<file path="config.mk">
export PLATFORM = ihp-sg13g2
export DESIGN_NAME = calc_display_scan
export DESIGN_NICKNAME = d
export VERILOG_FILES = /design/src/rtl/calc_display_scan.sv
export SDC_FILE = /design/constraint.sdc
export NUM_CORES = 1
export LEC_CHECK = 0
export BUFFER_PORTS_ARGS = -buffer_cell sg13g2_buf_2
export CAP_MARGIN = 20
export CORE_UTILIZATION = 45
export DETAILED_ROUTE_END_ITERATION = 7
export PLACE_DENSITY = 0.67
export SYNTH_ARGS = -nofsm -noshare
export SYNTH_HDL_FRONTEND = slang
export SYNTH_SLANG_ARGS = --single-unit
</file>
<file path="constraint.sdc">
create_clock -name clk -period 1.7 [get_ports clk]
set_clock_uncertainty 0.15 [all_clocks]
set_input_delay 0.17 -clock clk [delete_from_list [all_inputs] [get_ports clk]]
set_output_delay 0.17 -clock clk [all_outputs]
set_load 0.01 [all_outputs]
</file>
<file path="src/rtl/calc_display_scan.sv">
// calc_display_scan
// Display controller for the calculator. It picks the digit source from the
// calculator state and registers one 5-bit code per digit, with optional
// leading-zero blanking and a blink of the operand being entered. It then
// time-multiplexes those codes onto a single shared code bus.
//
// Ports:
//   clk        system clock
//   reset      synchronous, active-high
//   state      00 WAIT, 01 LOAD_FIRST, 10 LOAD_SECOND, 11 CALCULATE
//   num1/num2  operands (NUM_W bits)
//   ans        ALU result (ANS_W bits)
//   blank_lz   1 = blank zero digits above the most significant nonzero one
//   digit_code {off, hex[3:0]} of the scanned digit, 5'h10 = OFF
//   digit_sel  one-hot active-low select of the scanned digit
//   scan_idx   index of the scanned digit
//   frame_tick one-cycle pulse when scan_idx wraps to 0
module calc_display_scan #(
  parameter int NUM_DIGITS   = 4,
  parameter int NUM_W        = 8,
  parameter int ANS_W        = 10,
  parameter int REFRESH_DIV  = 100000,
  parameter int BLINK_FRAMES = 64,
  localparam int IDX_W       = (NUM_DIGITS > 1) ? $clog2(NUM_DIGITS) : 1
) (
  input  logic                  clk,
  input  logic                  reset,
  input  logic [1:0]            state,
  input  logic [NUM_W-1:0]      num1,
  input  logic [NUM_W-1:0]      num2,
  input  logic [ANS_W-1:0]      ans,
  input  logic                  blank_lz,
  output logic [4:0]            digit_code,
  output logic [NUM_DIGITS-1:0] digit_sel,
  output logic [IDX_W-1:0]      scan_idx,
  output logic                  frame_tick
);

  localparam int PRE_W   = (REFRESH_DIV > 1) ? $clog2(REFRESH_DIV) : 1;
  localparam int FRM_W   = (BLINK_FRAMES > 1) ? $clog2(BLINK_FRAMES) : 1;
  localparam int NUM_NIB = (NUM_W + 3) / 4;
  localparam int ANS_NIB = (ANS_W + 3) / 4;
  localparam logic [4:0] CODE_OFF = 5'h10;

  typedef enum logic [1:0] {
    ST_WAIT        = 2'b00,
    ST_LOAD_FIRST  = 2'b01,
    ST_LOAD_SECOND = 2'b10,
    ST_CALCULATE   = 2'b11
  } calc_state_t;

  logic [PRE_W-1:0]      prescaler;
  logic [FRM_W-1:0]      frame_cnt;
  logic                  blink_phase;
  logic [1:0]            state_q;
  logic [4:0]            digitreg   [NUM_DIGITS];
  logic [4:0]            next_digit [NUM_DIGITS];
  logic [4*NUM_DIGITS-1:0] src_ext;
  int                    src_nibs;
  logic                  blink_off;
  logic                  leading;
  logic [3:0]            nib;
  logic                  state_changed;
  logic                  pre_tc;
  logic                  frame_wrap;

  assign state_changed = (state != state_q);
  assign pre_tc        = (prescaler == PRE_W'(REFRESH_DIV - 1));
  assign frame_wrap    = pre_tc && (scan_idx == IDX_W'(NUM_DIGITS - 1));

  // Source selection, blanking and blink gating for the next digit codes.
  // A state change counts as "visible" in the same cycle it is seen, so a
  // freshly entered operand never flashes dark for one cycle.
  always_comb begin
    src_ext   = '0;
    src_nibs  = 0;
    blink_off = 1'b0;
    leading   = 1'b1;
    nib       = 4'h0;
    for (int i = 0; i < NUM_DIGITS; i++) next_digit[i] = CODE_OFF;
    case (calc_state_t'(state))
      ST_LOAD_FIRST: begin
        src_ext[NUM_W-1:0] = num1;
        src_nibs           = NUM_NIB;
        blink_off          = ~(blink_phase | state_changed);
      end
      ST_LOAD_SECOND: begin
        src_ext[NUM_W-1:0] = num2;
        src_nibs           = NUM_NIB;
        blink_off          = ~(blink_phase | state_changed);
      end
      ST_CALCULATE: begin
        src_ext[ANS_W-1:0] = ans;
        src_nibs           = ANS_NIB;
      end
      default: begin
        src_nibs = 0;
      end
    endcase
    // Walk from the top digit down so "leading" stays set until the first
    // nonzero nibble of the source is passed.
    for (int i = NUM_DIGITS - 1; i >= 0; i--) begin
      nib = src_ext[4*i +: 4];
      if (i >= src_nibs || blink_off) begin
        next_digit[i] = CODE_OFF;
      end else if (blank_lz && leading && (nib == 4'h0) && (i != 0)) begin
        next_digit[i] = CODE_OFF;
      end else begin
        next_digit[i] = {1'b0, nib};
      end
      if (i < src_nibs && nib != 4'h0) leading = 1'b0;
    end
  end

  // Prescaler and scan index; the wrap of the index raises frame_tick.
  always_ff @(posedge clk) begin
    if (reset) begin
      prescaler  <= '0;
      scan_idx   <= '0;
      frame_tick <= 1'b0;
    end else begin
      frame_tick <= 1'b0;
      if (pre_tc) begin
        prescaler <= '0;
        if (frame_wrap) begin
          scan_idx   <= '0;
          frame_tick <= 1'b1;
        end else begin
          scan_idx <= scan_idx + 1'b1;
        end
      end else begin
        prescaler <= prescaler + 1'b1;
      end
    end
  end

  // Blink phase: a state change beats a simultaneous blink toggle.
  always_ff @(posedge clk) begin
    if (reset) begin
      state_q     <= ST_WAIT;
      frame_cnt   <= '0;
      blink_phase <= 1'b1;
    end else begin
      state_q <= state;
      if (state_changed) begin
        frame_cnt   <= '0;
        blink_phase <= 1'b1;
      end else if (frame_wrap) begin
        if (frame_cnt == FRM_W'(BLINK_FRAMES - 1)) begin
          frame_cnt   <= '0;
          blink_phase <= ~blink_phase;
        end else begin
          frame_cnt <= frame_cnt + 1'b1;
        end
      end
    end
  end

  // Digit registers reload every cycle. The outputs are both taken from the
  // same scan_idx value, so select and code always move together.
  always_ff @(posedge clk) begin
    if (reset) begin
      for (int i = 0; i < NUM_DIGITS; i++) digitreg[i] <= CODE_OFF;
      digit_code <= CODE_OFF;
      digit_sel  <= '1;
    end else begin
      for (int i = 0; i < NUM_DIGITS; i++) digitreg[i] <= next_digit[i];
      digit_code <= digitreg[scan_idx];
      digit_sel  <= ~(NUM_DIGITS'(1) << scan_idx);
    end
  end

endmodule

</file>
## Yosys cells after proc, flatten, opt, wreduce, memory -nomap -nowiden

Memory sizes are Yosys's and may differ from the RTL's. A register that Yosys moved wholly into a read port is not among the register bits.
Cells that the tools add are included.

- Add/subtract/negate cells: 3
- $mul: 0
- Divide/modulo/power cells: 0
- Magnitude comparators: 5
- Equal/unequal tests: 7
- Shift operators: 1
- Multiplexer cells: 22
- Bitwise gates (word level): 9
- Reductions and logical operators: 17

Operators by type and width:

| cell | count |
|---|---|
| greater-or-equal comparator 3 x 32 -> 1 bit, first input constant | 2 |
| two-way mux 5 bit | 11 |
| greater-or-equal comparator 2 x 32 -> 1 bit, first input constant | 1 |
| < comparator 3 x 32 -> 1 bit, first input constant | 1 |
| one-hot mux 8 bit (3 select lines) | 1 |
| adder 17 x 1 -> 17 bit, second input constant | 1 |
| == test 17 bit, second input constant | 1 |
| OR reduction 2 bit | 4 |
| adder 6 x 1 -> 6 bit, second input constant | 1 |
| == test 2 bit, second input constant | 3 |
| == test 6 bit, second input constant | 1 |
| two-way mux 1 bit | 6 |
| two-way mux 6 bit | 1 |
| logical AND 1 bit | 5 |
| OR 1 bit | 5 |
| zero test 4 bit | 1 |
| logical OR 1 bit | 4 |
| two-way mux 2 bit | 2 |
| NOT 4 bit | 1 |
| one-hot mux 2 bit (2 select lines) | 1 |
| << shifter 1 x 2 -> 4 bit, first input constant | 1 |
| NOT 1 bit | 3 |
| adder 2 x 1 -> 2 bit, second input constant | 1 |
| == test 2 x 1 -> 1 bit, second input constant | 1 |
| 5 further kinds | 5 |

- Bits in registers: 33
- Bits in latches: 0
- Memory bits (writable): 20
- Bits in read-only memories: 0
- Input bits: 31
- Output and inout bits: 12
- Word-level logic and storage cells: 72
- Memories: 1

Memory list:

| name | words | bits a word | rd ports | clocked after memory_dff | write ports | line | RTL |
|---|---|---|---|---|---|---|---|
| digitreg | 4 | 5 | 1 | 1 | 4 | 56 | `logic [4:0] digitreg [NUM_DIGITS];` |

## Logic depth before layout (Yosys ltp)

- Word-level depth: 11
- Depth in mapped cells: 6
- Mapped depth without buffers: 4

## Worst setup path after synthesis

OpenSTA, ideal clock, no wires.

- Path kind: reg2reg
- Start: register prescaler[11]
- End: register prescaler[15]
- Library setup time: 0.120 ns
- Arrival time: 1.018 ns
- Data required time: 1.430 ns
- Slack: 0.412 ns
- Stages on the path, launching flop included: 6
- Buffers on the path: 1
- Clock period less this slack: 1.288 ns
- Cells stage by stage: dfrbpq_1 -> nor4_2 -> nand3_1 -> o21ai_1 -> buf_8 -> nor2_1

- Cells in the longest elaborated chain, start to end: 2
- Elaborated cells between the ends (all ways): 3
- Those cells by class: 1 x add/sub; 1 x eq/ne; 1 x reduce/logical

Ends and longest elaborated chain:

| element | line | RTL |
|---|---|---|
| start, declared | 52 | `logic [PRE_W-1:0] prescaler;` |
| start signal, assigned | 132 | `prescaler <= prescaler + 1'b1;` |
| branches (longest 2 deep; another with adder 17 x 1 -> 17 bit) | - |  |

Parallel ways; which one is timed is not known.
A chain may end at the register's enable or synchronous reset.

## Worst setup path after layout

- Start: register prescaler[0]
- End: register prescaler[15]

Same word-level chain as after synthesis.

==> impl_metrics.yaml <==
placement:
  place_congestion: 0.5852
  dp_slack_ns: 0.2185
  portBuffers: 42
  hpwl_um: 5776
logic_synthesis:
  yosys.area.top_type: "dfrbpq_1"
  ys_ff_latch: 51
  synthTopCellsByArea: "dfrbpq_1 (55%), mux2_1 (7.2%), nor2_1 (6.6%)"
  yosys.cell_count.top_type: "dfrbpq_1"
  synthCells: 247
  syn_area_mm2: 0.004525
  ys_types: 29
  synth.avg_cell_area_um2: 18.32
  seq_area_frac_synth_pct: 55.22
  netlist.area_leader.share_pct: 55.22
  synth_ff_type: "dfrbpq_1"
  netlist_top_cells_count: "dfrbpq_1 (51), nor2_1 (41), mux2_1 (18), xnor2_1 (13)"
  yosysWarnings: 1
clock_tree:
  postCtsResizedCells: 0
  htree_levels: 3
  cts_tree: "built"
  path_clk_slew_ns: 0.05
  clk_path_buf_depth: 2
  cts.sinks: 51
  cts_buffers: 9
  post_cts.repair.setup_buffers: 0
  worstSkewPairLatency_ns: 0.24
  cts_hold_buf: 10
  cts-root-buf: "buf_4"
detailed_routing:
  vias: 1919
  avgRoutedWirePerCell_um: 20.83
  postRouteAntennaNets: 0
  viasPerCell: 5.287
  wl_um: 7560
  firstDrtPassIters: 4
  post-route-drc-count: 0
  drt_first_iter_violations: 110
die:
  fp.coreArea_mm2: 0.009812
  die_width_um: 135.3
  dieArea_mm2: 0.01830
  start_util_pct: 46.12
  num_rows: 26
  die_h_um: 135.3
  pin_count: 43
  taps: 0
sta:
  setup_tns_ns: 0
  worst_slack_ns: 0.1947
  whs_ns: 0.01164
  worstMarginPinSlew_ns: 0.3511
  grt_setup_unrepaired: "false"
  period_needed_ns: 1.505
  slew_headroom_pct: 86.00
  hold_viol_final: 0
  fin_crit_sh_pct: 88.55
  timing_max_transition_violations_final: 0
  setup_viol: 0
  drv_fanout: 0
  max_freq_ghz: 0.6643
power_and_ir_drop:
  seqPwrFrac_pct: 73.3
  finalPower_mw: 2.234
  power_density_mw_per_mm2: 400.9
  clkPwrFrac_pct: 21.0
  pwr-share-comb_pct: 5.7
  p_leak_nw: 287.6
  internal-power_mw: 1.896
  switchingPower_mw: 0.3369
  peakVddDrop_v: 0.003189
  switching_share_pct: 15.08
global_route:
  grt_max_degree: 9
  grt_use_total_pct: 6.044
  overflow: 0
  grt_pass1_wl_um: 12100
  grt_antenna_before_repair: 0
  grt_pass1_vias: 1992
finish:
  areaGrowthSynthToFinish_pct: 23.14
  antenna_cells: 0
  fin_util_pct: 56.79
  final_nets: 391
  fillerInstances: 542
  drive_gt1_share_pct: 15.15
critical_path:
  end_kind: "register"
  cp_data_arrival_time_ns: 1.47
  rr_worst_depth: 5
  slowest_stage: "nand4_1"
  startpoint_type: "register"
  crit_chain: "and4_1, nand4_1, o21ai_1, buf_1, nor2_1"
  crit_required_ns: 1.67
  worstSetupPathType: "reg2reg"
  worst-path-max-fanout: 8
  max_stage_delay_ns: 0.31
flow_run:
  max-cap-violations: 0
worst_hold_path:
  min_path_cells: 3
  hp-class: "in2reg"
run_status:
  status: "completed"
final cells by class:
cell class | instances | area [um2] | share of cell area [%]
sequential | 51 | 2498 | 44.84
multi-input combinational | 178 | 1892 | 33.96
timing repair buffer | 61 | 609.6 | 10.94
tie | 51 | 370.1 | 6.643
clock buffer | 9 | 130.6 | 2.345
inverter | 8 | 43.55 | 0.7815
clock inverter | 5 | 27.22 | 0.4884
power by group through the flow:
stage | registers, mW | clock network [mW] | logic, mW
final | 1.64 | 0.470 | 0.128
after global routing | 1.64 | 0.530 | 0.143
after CTS | 1.64 | 0.487 | 0.126
after detailed placement | 1.66 | 0 | 0.112
after global placement | 1.66 | 0 | 0.110
after floorplan | 1.66 | 0 | 0.0693
kinds of logic (layout without fill, tap and decap cells):
| family | count (synthesis) | count (layout) | share of synthesized area [%] |
|---|---|---|---|
| buf+inv | 17 | 83 | 2.807 |
| flops | 51 | 51 | 55.22 |
| compound gates | 27 | 27 | 6.006 |
| simple gates | 116 | 116 | 23.14 |
| mux | 18 | 18 | 7.218 |
| other cells | 1 | 51 | 0.1604 |
| xor+xnor | 17 | 17 | 5.454 |
cells in the final DEF (no fill, tap or decap), types with 12 or more instances in the layout:
cell      count
xnor2_1      13
nand2_1      12
buf_2        42
and2_1       12
nor2_1       41
inv_1        13
dfrbpq_1     51
mux2_1       18
tiehi        51
metrics by stage:
stage	cell area [um2]	std cells
finish	5572	363
global route	5572	363
CTS	5572	363
detailed placement	5251	339
global placement	5251	339
floorplan	4888	297
worst max-delay path, delay by kind of cell, from the launching register on:
family	cells	cell delay [ns]
buffers and inverters	1	0.19
flip-flops	1	0.24
AO/OA/AOI/OAI	1	0.18
AND/OR/NAND/NOR	3	0.63
registers in the layout, summed over array words and instances (netlist names):
name	count
frame_cnt	6
frame_tick	1
prescaler	17
blink_phase	1
scan_idx	2
digit_sel	4
state_q	2
digit_code	5
digitreg	13
layer usage:
metal   vias up  track usage (%)  routed length (um)
Metal2      818            16.08                4281
Metal1     1079                -                   -
Metal4        0                0                 127
Metal3       22            8.927                3151
Metal5        -                0                   0
worst paths after layout:
check / from / to / slack [ns]
max: prescaler[0]$_SDFF_PP0_ / prescaler[15]$_SDFF_PP0_ / 0.19
min: state[1] / state_q[1]$_SDFF_PP0_ / 0.01
min reg2reg: digitreg[2][1]$_SDFF_PP0_ / digit_code[1]$_SDFF_PP0_ / 0.15
max reg2reg: prescaler[0]$_SDFF_PP0_ / prescaler[15]$_SDFF_PP0_ / 0.19
Note: power is estimated with default switching activity, not from simulation.
